File: src/rtl/risc_selftest_ctrl.sv
// Self-test sequencer: loads each test program into the CPU memory, resets the CPU,
// then lets it run and checks that it halts exactly one clock after its expected count.
// Ports: clk/rst (async active-low), start/abort control; test_idx, exp_clocks and prog_len
// form the test-descriptor lookup. rom_addr/rom_data read the program ROM.
// ld_* is the CPU memory write port. cpu_rst/cpu_clk_en/cpu_halt connect the CPU under test.
// busy/done/pass and fail_* report status.
module risc_selftest_ctrl #(
    parameter int DATA_W       = 8,
    parameter int ADDR_W       = 5,
    parameter int NUM_TESTS    = 4,
    parameter int TIDX_W       = 4,
    parameter int CNT_W        = 12,
    parameter int STOP_ON_FAIL = 1
) (
    input  logic              clk,
    input  logic              rst,
    input  logic              start,
    input  logic              abort,
    output logic [TIDX_W-1:0] test_idx,
    input  logic [CNT_W-1:0]  exp_clocks,
    input  logic [ADDR_W:0]   prog_len,
    output logic [ADDR_W-1:0] rom_addr,
    input  logic [DATA_W-1:0] rom_data,
    output logic              ld_we,
    output logic [ADDR_W-1:0] ld_addr,
    output logic [DATA_W-1:0] ld_data,
    output logic              cpu_rst,
    output logic              cpu_clk_en,
    input  logic              cpu_halt,
    output logic              busy,
    output logic              done,
    output logic              pass,
    output logic [TIDX_W-1:0] fail_test,
    output logic [CNT_W:0]    fail_cnt,
    output logic [1:0]        fail_code,
    output logic [TIDX_W:0]   fail_count
);

    typedef enum logic [2:0] {
        S_IDLE, S_LOAD, S_RST_A, S_RST_B, S_RUN, S_NEXT, S_DONE
    } state_t;

    state_t              state_q, state_d;
    logic [TIDX_W-1:0]   test_idx_q;
    // One bit wider than the memory address so a full-memory load never wraps.
    logic [ADDR_W:0]     addr_q;
    logic [CNT_W:0]      cnt_q;
    logic [TIDX_W-1:0]   fail_test_q;
    logic [CNT_W:0]      fail_cnt_q;
    logic [1:0]          fail_code_q;
    logic [TIDX_W:0]     fail_count_q;

    logic [ADDR_W:0]     addr_inc;
    logic                load_done;
    logic [CNT_W:0]      exp_p1;
    logic                early_halt;
    logic                at_limit;
    logic                run_fail;
    logic                run_pass;
    logic                last_test;
    logic                idle_or_done;

    assign addr_inc     = addr_q + 1'b1;
    // A zero-length program spends a single LOAD cycle with no writes.
    assign load_done    = (prog_len == '0) || (addr_inc >= prog_len);
    assign exp_p1       = {1'b0, exp_clocks} + 1'b1;
    // All RUN checks use the count before this cycle's increment.
    assign early_halt   = cpu_halt && (cnt_q <= {1'b0, exp_clocks});
    assign at_limit     = (cnt_q == exp_p1);
    assign run_fail     = (state_q == S_RUN) && (early_halt || (at_limit && !cpu_halt));
    assign run_pass     = (state_q == S_RUN) && at_limit && cpu_halt;
    assign last_test    = (test_idx_q == TIDX_W'(NUM_TESTS - 1));
    assign idle_or_done = (state_q == S_IDLE) || (state_q == S_DONE);

    // State register
    always_ff @(posedge clk or negedge rst) begin
        if (!rst) begin
            state_q <= S_IDLE;
        end else begin
            state_q <= state_d;
        end
    end

    // Next-state logic; abort overrides everything, including a simultaneous start.
    always_comb begin
        state_d = state_q;
        case (state_q)
            S_IDLE:  if (start) state_d = S_LOAD;
            S_LOAD:  if (load_done) state_d = S_RST_A;
            S_RST_A: state_d = S_RST_B;
            S_RST_B: state_d = S_RUN;
            S_RUN: begin
                if (run_fail) begin
                    state_d = (STOP_ON_FAIL != 0) ? S_DONE : S_NEXT;
                end else if (run_pass) begin
                    state_d = S_NEXT;
                end
            end
            S_NEXT:  state_d = last_test ? S_DONE : S_LOAD;
            S_DONE:  if (start) state_d = S_LOAD;
            default: state_d = S_IDLE;
        endcase
        if (abort) state_d = S_IDLE;
    end

    // Datapath registers
    always_ff @(posedge clk or negedge rst) begin
        if (!rst) begin
            test_idx_q   <= '0;
            addr_q       <= '0;
            cnt_q        <= '0;
            fail_test_q  <= '0;
            fail_cnt_q   <= '0;
            fail_code_q  <= '0;
            fail_count_q <= '0;
        end else if (abort) begin
            // The failure record survives an abort; the sequencing position does not.
            test_idx_q <= '0;
            addr_q     <= '0;
            cnt_q      <= '0;
        end else begin
            if (idle_or_done && start) begin
                test_idx_q   <= '0;
                addr_q       <= '0;
                fail_test_q  <= '0;
                fail_cnt_q   <= '0;
                fail_code_q  <= '0;
                fail_count_q <= '0;
            end
            if (state_q == S_LOAD) begin
                addr_q <= load_done ? '0 : addr_inc;
            end
            if (state_q == S_RST_B) begin
                cnt_q <= '0;
            end
            if (state_q == S_RUN) begin
                cnt_q <= cnt_q + 1'b1;
                if (run_fail) begin
                    if (fail_count_q != '1) begin
                        fail_count_q <= fail_count_q + 1'b1;
                    end
                    if (fail_count_q == '0) begin
                        fail_test_q <= test_idx_q;
                        fail_cnt_q  <= cnt_q;
                        fail_code_q <= early_halt ? 2'b01 : 2'b10;
                    end
                end
            end
            if ((state_q == S_NEXT) && !last_test) begin
                test_idx_q <= test_idx_q + 1'b1;
            end
        end
    end

    // Output logic
    always_comb begin
        ld_we      = (state_q == S_LOAD) && (addr_q < prog_len);
        ld_data    = (state_q == S_LOAD) ? rom_data : '0;
        cpu_clk_en = (state_q == S_RST_A) || (state_q == S_RST_B) || (state_q == S_RUN);
        cpu_rst    = !((state_q == S_RST_B) || (state_q == S_RUN));
        busy       = !idle_or_done;
        done       = (state_q == S_DONE);
        pass       = (state_q == S_DONE) && (fail_count_q == '0);
    end

    assign test_idx   = test_idx_q;
    assign rom_addr   = addr_q[ADDR_W-1:0];
    assign ld_addr    = addr_q[ADDR_W-1:0];
    assign fail_test  = fail_test_q;
    assign fail_cnt   = fail_cnt_q;
    assign fail_code  = fail_code_q;
    assign fail_count = fail_count_q;

endmodule

File: config.mk
export PLATFORM = asap7
export DESIGN_NAME = risc_selftest_ctrl
export DESIGN_NICKNAME = d
export VERILOG_FILES = /design/src/rtl/risc_selftest_ctrl.sv
export SDC_FILE = /design/constraint.sdc
export NUM_CORES = 1
export LEC_CHECK = 0
export CORE_UTILIZATION = 39
export CORNER = TC
export DETAILED_ROUTE_END_ITERATION = 16
export DONT_BUFFER_PORTS = 1
export PLACE_DENSITY = 0.6
export REMOVE_ABC_BUFFERS = 1
export SLEW_MARGIN = 20
export SYNTH_ARGS = -nofsm -noshare
export SYNTH_HDL_FRONTEND = slang
export SYNTH_SLANG_ARGS = --single-unit
export TNS_END_PERCENT = 30
File: constraint.sdc
# times in ps, capacitances in fF
create_clock -name clk -period 379 [get_ports clk]
set_input_delay 37.9 -clock clk [delete_from_list [all_inputs] [get_ports clk]]
set_output_delay 37.9 -clock clk [all_outputs]
set_load 3 [all_outputs]
==> results of run 1 <==
[power by group]
part | total [mW] | leakage [nW] | internal (mW) | switching [mW]
Sequential | 0.116 | 7.07 | 0.103 | 0.0128
Clock | 0.0811 | 0.878 | 0.0280 | 0.0531
Combinational | 0.204 | 41.3 | 0.0862 | 0.118
[cell families after synthesis]
| logic type | synth area share [%] |
|---|---|
| simple gates | 22.9 |
| compound gates | 24.4 |
| buf+inv | 11.0 |
| flops | 33.9 |
| xor+xnor | 6.07 |
| fa+ha+maj | 1.67 |
| other cells | 0.0782 |
[cell usage after synthesis (all sizes together)]
cell	n	area [um^2]
AND5	1	0.117
NOR2	16	1.40
AO21	34	2.97
AO32	5	0.583
XNOR2	13	2.11
INV	56	2.45
OA21	9	0.919
TIEHI	1	0.0437
OR2	13	1.14
NOR3	1	0.160
OA222	1	0.175
XOR2	8	1.28
DFFASRHQN	50	19.0
AO221	7	1.04
NAND3	2	0.321
OAI22	22	3.21
AOI21	8	0.933
NAND2	18	1.57
AOI211	2	0.350
AO22	3	0.394
OR5	6	0.714
BUF	42	3.70
AO211	1	0.233
OA211	9	1.05
AOI22	1	0.146
AND4	14	1.46
OR4	6	0.612
AND2	17	1.49
MAJ	7	0.933
OA22	1	0.146
OR3	22	1.92
OAI21	11	1.28
AND3	22	1.92
AOI221	1	0.204
[metrics by stage]
step	total power [mW]	worst slack [ps]	TNS [ps]	utilization [%]	hold slack, ps
after floorplan	0.276	-56.1	-1144	-	16.7
after global placement	0.312	-2.27	-2.27	42.8	17.8
after detailed placement	0.314	-6.00	-13.1	42.8	17.9
after CTS	0.405	-3.35	-3.35	43.9	0.324
after global routing	0.418	-4.35	-15.1	44.2	1.17
final	0.402	5.41	0	44.2	2.67
[registers in the layout, summed over array words and instances, names as in the netlist]
register	flops
cnt_q	13
state_q	3
addr_q	6
test_idx	4
fail_cnt	13
fail_test	4
fail_code	2
fail_count	5
[layout make-up]
| cell class | count | area [um^2] | area share (%) |
|---|---|---|---|
| clock buffer | 5 | 0.510 | 0.814 |
| inverter | 56 | 2.45 | 3.91 |
| clock inverter | 3 | 0.248 | 0.395 |
| timing repair buffer | 52 | 4.78 | 7.63 |
| multi-input combinational | 281 | 31.0 | 49.5 |
| sequential | 50 | 19.0 | 30.2 |
| tap | 88 | 2.57 | 4.09 |
| tie | 50 | 2.19 | 3.49 |
[cell usage in the layout (no fill, tap or decap), types with 15 or more instances in the layout]
cell type	synthesis	final
OAI22x1	22	22
AND3x1	22	22
TIEHIx1	1	50
NAND2x1	18	18
AND2x2	17	15
NOR2x1	16	16
OR3x1	22	22
INVx1	56	56
DFFASRHQNx1	50	50
BUFx3	5	40
AO21x1	34	33
[layer usage]
layer / track usage [%] / share of wire [%] / up-vias / wire length, um
M7: 0 / 0 / - / 0
M6: 0 / 0 / 0 / 0
M5: 2.41 / 4.8 / 0 / 57
M4: 2.35 / 8.5 / 57 / 102
M3: 15.4 / 50 / 244 / 599
M2: 15.7 / 36 / 2317 / 436
M1: - / - / 1568 / -
[worst max-delay path by stage]
stage	slack [ps]	cells past startpoint	startpoint	endpoint
2_1_floorplan	-56	8	cnt_q[9]	fail_cnt[0]
3_3_place_gp	-2	8	cnt_q[9]	fail_count[1]
3_5_place_dp	-6	8	cnt_q[9]	fail_count[1]
4_1_cts	-3	8	addr_q[0]	ld_we
5_1_grt	-4	8	cnt_q[9]	fail_count[1]
6_report	5	8	cnt_q[8]	fail_count[1]
[repair_timing]
item | in CTS | in global routing
gates resized for setup | 2 | 3
setup endpoints to repair | 9 | 22
pin swaps | 6 | 18
hold buffers | 5 | 1
hold endpoints to repair | 55 | 1
setup buffers | 5 | 4
==> metrics.cfg, run 1 <==
[status]
status = finished clean

[grt]
grt_pass1_wl_mm = 1.90
grt_use_total_pct = 7.40
grt_start_max_net_pins = 51
grt-ovfl-total = 0
grt_pass1_vias = 3835

[critical_path]
end_kind = flop
crit_fanout = 7
path_buf_inv = 0
cpPeakStageDelay_ps = 71
path_delay_family = simple AND/OR/NAND/NOR gates
path_class = reg -> reg
crit_slowest_cell = DFFASRHQNx1
r2r-start = cnt_q[8]
critPathRequiredTime_ps = 434
startpoint_type = flop
rrSetupSlack_ps = 5
path_cells = XOR2x2 -> AND3x1 -> OR3x1 -> OR5x2 -> OR3x1 -> AO21x2 -> OR5x1 -> OA211x2
r2r_cells = 8
crit_arrival_ps = 429
cpMostUsedCell = OR3x1
regToRegEndpoint = fail_count[1]

[timing]
slew_violations = 0
period_needed_ps = 374
skew_ps = 4.31
rsz0062_at_grt = yes
slew_headroom_pct = 31.2
finalCritPeriodShare_pct = 98.6
tightest_slew_ps = 220
setup_viol = 0
fmax_mhz = 2680
timing.final.hold_violations = 0

[place]
post_dp_cell_area_um2 = 60.7
dp_hpwl_um = 937
dp.cells = 564
io_buffers = 0
gp_congestion = 0.534

[synth]
netlist_instances = 430
ys_ff_latch = 50
ys_seq_area_share_pct = 33.9
synth_area_um2 = 55.9
synth.yosys.warnings = 1
ys_types = 42
syn_avg_cell_area_um2 = 0.130

[detailed_routing]
wl_mm = 1.20
avgViaCountPerCell = 7.16
drc_errors = 0
via_count = 4186
drtAntennaViolNets = 0
drt-initial-drc-count = 138
drt_pre_antenna_iters = 4
wire_per_inst_um = 2.04

[power]
p_leak_nw = 49.2
power_density_nw_per_um2 = 6400
vdd_drop_max_mv = 1.91

[flow_run]
drv_cap = 0

[finish]
fillers = 755
nets = 527
final_cells = 585
antenna_cells = 0
fin_area_um2 = 62.7
drive_above_1_share_pct = 28.6
synthToLayoutAreaGrowth_pct = 12.1

[floorplanning]
start_util_pct = 39.5
dieArea_um2 = 195
row_count = 44
core_area_um2 = 142
die_x_um = 14.0
fp.dieH_um = 14.0
ioPinCount = 83

[worst_hold_path]
hold_path_startpoint = abort
holdPathStages = 2
hold_path_end = addr_q[5]
hp-class = in -> reg

[clocking]
cts-htree-levels = 2
cts.path.max_buffers = 2
root_buffer = BUFx4
clkSinkCount = 50
clk_latency_ps = 59
numCtsBuffers = 5
cts_tree = built
cts.clk_slew.worst_paths_ps = 30

Note: power is estimated with default switching activity, not from simulation.
==> run 2: changes to the inputs <==
--- a/config.mk
+++ b/config.mk
@@ -5,11 +5,13 @@
 export SDC_FILE = /design/constraint.sdc
 export NUM_CORES = 1
 export LEC_CHECK = 0
+export CELL_PAD_IN_SITES_DETAIL_PLACEMENT = 1
+export CELL_PAD_IN_SITES_GLOBAL_PLACEMENT = 1
 export CORE_UTILIZATION = 39
 export CORNER = TC
 export DETAILED_ROUTE_END_ITERATION = 16
 export DONT_BUFFER_PORTS = 1
-export PLACE_DENSITY = 0.6
+export PLACE_DENSITY = 0.72
 export REMOVE_ABC_BUFFERS = 1
 export SLEW_MARGIN = 20
 export SYNTH_ARGS = -nofsm -noshare
==> metrics.cfg, run 2 (synthesis results as in run 1) <==
[place]
io_buffers = 0  ; unchanged
post_dp_cell_area_um2 = 61.1  ; +0.77%
gp_congestion = 0.572  ; +7.1%
dp_hpwl_um = 999  ; +6.7%
dp.cells = 570  ; +1.1%
pre_cts_slack_ps = -7.17  ; -1.16 ps

[finish]
fin_area_um2 = 63.1  ; +0.63%
antenna_cells = 0  ; unchanged
final_cells = 589  ; +0.68%
finish.utilization_pct = 44.5  ; +0.28 points
drive_above_1_share_pct = 29.1  ; +0.57 points
mostFrequentLayoutCells = 56 x INVx1, 50 x DFFASRHQNx1, 50 x TIEHIx1, 46 x BUFx3, 33 x AO21x1
layout_commonest_cell = INVx1
synthToLayoutAreaGrowth_pct = 12.8
nets = 531  ; +0.76%

[grt]
grt_pass1_vias = 4135  ; +7.8%
grt_use_total_pct = 8.06  ; +0.66 points
grt-ovfl-total = 0  ; unchanged
grt_start_max_net_pins = 51  ; unchanged
grt_pass1_wl_mm = 2.03  ; +7.2%

[timing]
hold_slack_ps = 3.67  ; +1.00 ps
period_needed_ps = 380  ; +6.31 ps
slew_violations = 0  ; unchanged
skew_ps = 4.13  ; -0.182 ps
tightest_slew_ps = 228  ; +7.64 ps
rsz0062_at_grt = yes
setup_viol = 2  ; +2
slew_headroom_pct = 28.8  ; -2.4 points
tns_ps = -1.50  ; -1.50 ps
timing.final.hold_violations = 0  ; unchanged
fmax_mhz = 2630  ; -1.7%
finalCritPeriodShare_pct = 100  ; +1.7 points
finalWorstSetupSlack_ps = -0.905  ; -6.31 ps

[floorplanning]
fp.dieH_um = 14.0  ; unchanged
ioPinCount = 83  ; unchanged
die_x_um = 14.0  ; unchanged
core_area_um2 = 142  ; unchanged
row_count = 44  ; unchanged
start_util_pct = 39.5  ; unchanged
dieArea_um2 = 195  ; unchanged

[critical_path]
crit_fanout = 7  ; unchanged
crit_arrival_ps = 435  ; +6 ps
path_class = reg -> reg
rrSetupSlack_ps = -0.9  ; -6 ps
r2r-start = cnt_q[9]
r2r_cells = 8  ; unchanged
end_kind = flop
regToRegEndpoint = fail_count[1]
critPathRequiredTime_ps = 434  ; about the same
startpoint_type = flop

[detailed_routing]
top_layer_used = M5
avgViaCountPerCell = 7.19  ; +0.46%
routed-wl-m3_um = 659  ; +10%
drt_pre_antenna_iters = 4  ; unchanged
route.m4.wl_um = 100  ; -2.0%
drc_errors = 0  ; unchanged
drtAntennaViolNets = 0  ; unchanged
wl_mm = 1.29  ; +8.1%
wirelength_m2_um = 474  ; +8.7%
via_count = 4234  ; +1.1%
drt-initial-drc-count = 100  ; -28%
wire_per_inst_um = 2.20  ; +7.4%

[clocking]
clkSinkCount = 50  ; unchanged
cts.path.max_buffers = 2  ; unchanged
cts.clk_slew.worst_paths_ps = 29  ; about the same
cts_tree = built
cts-htree-levels = 2  ; unchanged
numCtsBuffers = 5  ; unchanged
root_buffer = BUFx4
clk_latency_ps = 60  ; about the same

[worst_hold_path]
hold_path_end = fail_count[2]
holdPathStages = 2  ; unchanged
hp-class = in -> reg
hold_path_startpoint = abort

[status]
violations = negative setup slack
status = finished with violations

[power]
vdd_drop_max_mv = 1.54  ; -19%
p_leak_nw = 49.8  ; +1.3%
p_total_mw = 0.415  ; +3.2%
power_density_nw_per_um2 = 6570  ; +2.6%

[flow_run]
drv_cap = 0  ; unchanged

[run 2: what timing repair did]
| action | CTS | global route |
|---|---|---|
| cloned | 1 | 0 |
| endpoints found under the hold margin | 55 | 1 |
| pin swaps | 6 | 19 |
| gates resized for setup | 4 | 2 |
| endpoints found under the setup margin | 25 | 26 |
| setup buffers | 6 | 1 |
| hold buffers | 4 | 1 |
[run 2: per-layer routing]
metal	track usage [%]	vias to the layer above
M2	17.0	2398
M3	17.1	207
M7	0	-
M6	0	0
M5	2.84	0
M4	2.10	55
M1	-	1574
[run 2: how the worst max path moves through the flow]
stage | start | endpoint | slack (ps)
3_3_place_gp | cnt_q[9] | fail_count[1] | 0.4
2_1_floorplan | cnt_q[9] | fail_cnt[0] | -56
6_report | cnt_q[9] | fail_count[1] | -0.9
3_5_place_dp | cnt_q[9] | fail_count[1] | -7
4_1_cts | addr_q[0] | ld_we | -11
5_1_grt | cnt_q[9] | fail_cnt[1] | -9
[run 2: cell type report]
type	instances	area [um^2]
Inverter	56	2.45
Multi-Input combinational cell	281	30.9
Tap cell	88	2.57
Timing Repair Buffer	56	5.12
Fill cell	961	78.7
Sequential cell	50	19.0
Clock inverter	2	0.190
Clock buffer	6	0.714
Tie cell	50	2.19
[run 2: report_power, final]
group / internal (mW) / switching (mW)
sequential: 0.103 / 0.0135
combinational: 0.0866 / 0.119
clock: 0.0381 / 0.0542
[run 2: worst max-delay path, cell delays in order, from the launching register on]
cell	delay, ps
DFFASRHQNx1	74
OR2x2	32
OA211x2	37
OR5x1	39
AO221x1	35
OR3x1	36
AO21x2	37
OR5x1	47
OA211x2	36
==> run 3: changes to the inputs <==
--- a/config.mk
+++ b/config.mk
@@ -11,7 +11,7 @@
 export CORNER = TC
 export DETAILED_ROUTE_END_ITERATION = 16
 export DONT_BUFFER_PORTS = 1
-export PLACE_DENSITY = 0.72
+export PLACE_DENSITY = 0.69
 export REMOVE_ABC_BUFFERS = 1
 export SLEW_MARGIN = 20
 export SYNTH_ARGS = -nofsm -noshare
==> constraint.sdc (replaced) <==
# times in ps, capacitances in fF
create_clock -name clk -period 355 [get_ports clk]
set_input_delay 35.5 -clock clk [delete_from_list [all_inputs] [get_ports clk]]
set_output_delay 35.5 -clock clk [all_outputs]
set_load 3 [all_outputs]
==> metrics.cfg, run 3 (synthesis results as in run 1) <==
[grt]
grt_pass1_wl_mm = 1.96  ; -3.5%
grt_use_total_pct = 7.77  ; -0.29 points
grt_pass1_vias = 4044  ; -2.2%
grt_start_max_net_pins = 51  ; unchanged
grt-ovfl-total = 0  ; unchanged

[timing]
slew_violations = 0  ; unchanged
finalWorstSetupSlack_ps = -27.4  ; -26.5 ps
fmax_mhz = 2620
skew_ps = 4.36  ; +0.236 ps
period_needed_ps = 382
finalCritPeriodShare_pct = 108
hold_slack_ps = 1.53  ; -2.14 ps
timing.final.hold_violations = 0  ; unchanged
tightest_slew_ps = 229  ; +1.14 ps
rsz0062_at_grt = yes
slew_headroom_pct = 28.4  ; -0.36 points
setup_viol = 27  ; +25

[detailed_routing]
drt_pre_antenna_iters = 3  ; -1
route.m4.wl_um = 106  ; +6.0%
via_count = 4202  ; -0.76%
wirelength_m2_um = 454  ; -4.2%
drtAntennaViolNets = 0  ; unchanged
avgViaCountPerCell = 7.06  ; -1.8%
drt-initial-drc-count = 119  ; +19%
drc_errors = 0  ; unchanged
wl_mm = 1.26  ; -2.2%
wire_per_inst_um = 2.12  ; -3.2%
routed-wl-m3_um = 658  ; -0.15%

[clocking]
clkSinkCount = 50  ; unchanged
numCtsBuffers = 5  ; unchanged
root_buffer = BUFx4
cts_tree = built
cts.path.max_buffers = 2  ; unchanged
cts-htree-levels = 2  ; unchanged
clk_latency_ps = 60  ; about the same
cts.clk_slew.worst_paths_ps = 28  ; about the same

[worst_hold_path]
hold_path_startpoint = abort
hp-class = in -> reg

[place]
post_dp_cell_area_um2 = 61.7  ; +0.91%
gp_congestion = 0.535  ; -6.6%
dp_hpwl_um = 975  ; -2.5%
io_buffers = 0  ; unchanged
dp.cells = 577  ; +1.2%

[floorplanning]
core_area_um2 = 142  ; unchanged
start_util_pct = 39.5  ; unchanged
ioPinCount = 83  ; unchanged
fp.dieH_um = 14.0  ; unchanged
die_x_um = 14.0  ; unchanged
dieArea_um2 = 195  ; unchanged
row_count = 44  ; unchanged

[critical_path]
crit_fanout = 2  ; -5
cpPeakStageDelay_ps = 68  ; -5 ps
path_class = reg -> out
crit_arrival_ps = 347  ; -88 ps
r2r_cells = 9  ; +1
path_cells = BUFx6f -> OA211x2 -> AO21x1 -> MAJx2 -> MAJx2 -> MAJx2 -> MAJx2 -> AND2x4
crit_slowest_cell = DFFASRHQNx1
regToRegEndpoint = fail_cnt[6]
end_kind = primary output
rrSetupSlack_ps = -23  ; -22 ps
cpMostUsedCell = MAJx2
critPathRequiredTime_ps = 320  ; -114 ps
crit_start = addr_q[0]
startpoint_type = flop
endpoint = ld_we
r2r-start = cnt_q[9]

[power]
p_leak_nw = 51.6  ; +3.6%
vdd_drop_max_mv = 1.93  ; +25%
power_density_nw_per_um2 = 7130  ; +8.5%

[finish]
antenna_cells = 0  ; unchanged
nets = 537  ; +1.1%
fillers = 957  ; -0.42%
synthToLayoutAreaGrowth_pct = 14.2
mostFrequentLayoutCells = 56 x INVx1, 50 x DFFASRHQNx1, 50 x TIEHIx1, 50 x BUFx3, 33 x AO21x1
drive_above_1_share_pct = 30.2  ; +1.0 points
fin_area_um2 = 63.9  ; +1.2%
layout_commonest_cell = INVx1
final_cells = 595  ; +1.0%

[flow_run]
drv_cap = 0  ; unchanged

[status]
violations = negative setup slack
status = finished with violations

## run 3: changes by cell type in the layout (fill, tap and decap cells not counted)
cell,before,now
BUFx3,46,50
INVx4,0,1
BUFx8,0,1
NOR2x1,16,15
NOR2x2,0,1
BUFx6f,5,7
INVx6,1,0
INVx3,1,0
## run 3: worst min path at each step
stage	end	depth (start not counted)	slack, ps
global route	addr_q[4]	2	2
finish	addr_q[4]	2	2
global placement	cnt_q[12]	0	15
detailed placement	cnt_q[12]	0	15
CTS	addr_q[4]	2	1
floorplan	addr_q[0]	0	14
## run 3: cell type report
type                            count  area (um^2)  share of cell area, %
Clock buffer                        7        0.889                   1.39
Clock inverter                      1       0.0875                  0.137
Multi-Input combinational cell    281         31.0                   48.5
Timing Repair Buffer               62         5.76                   9.02
Tie cell                           50         2.19                   3.42
Inverter                           56         2.45                   3.83
Sequential cell                    50         19.0                   29.7
Tap cell                           88         2.57                   4.02
## run 3: stage by stage
step / power, mW / utilization, % / worst slack, ps / setup TNS, ps
floorplan: 0.295 / - / -80.1 / -1770
global placement: 0.339 / 43.5 / -16.3 / -344
detailed placement: 0.342 / 43.5 / -21.3 / -470
CTS: 0.457 / 45.0 / -29.0 / -382
global route: 0.472 / 45.1 / -37.0 / -695
finish: 0.456 / 45.1 / -27.4 / -439
## run 3: what timing repair did
item / in CTS / in global routing
pin swaps: 14 / 7
gates resized for setup: 9 / 2
setup buffers: 4 / 0
cloned: 0 / 1
hold buffers: 5 / 0
hold endpoints to repair: 57 / 0
setup endpoints to repair: 28 / 31
## run 3: where the power goes
group | internal (mW) | switching (mW) | leakage, nW | total (mW)
registers | 0.110 | 0.0130 | 7.07 | 0.123
clock network | 0.0482 | 0.0550 | 1.24 | 0.103
logic | 0.0988 | 0.130 | 43.3 | 0.229
## run 3: worst max-delay path: cells and delay by family (launching register included)
family,cells,cell delay [ps]
flip-flops,1,68
adder cells (fa/ha/maj),4,114
AO/OA/AOI/OAI,2,61
AND/OR/NAND/NOR,1,21
buffers and inverters,1,24
## run 3: per-layer routing
metal  vias to the layer above  part of all wire (%)  GRT usage, %
M3                         216                    52          16.6
M7                           -                     0             0
M5                           0                   3.6          2.39
M4                          45                   8.4          2.82
M6                           0                     0             0
M1                        1587                     -             -
M2                        2354                    36          15.8
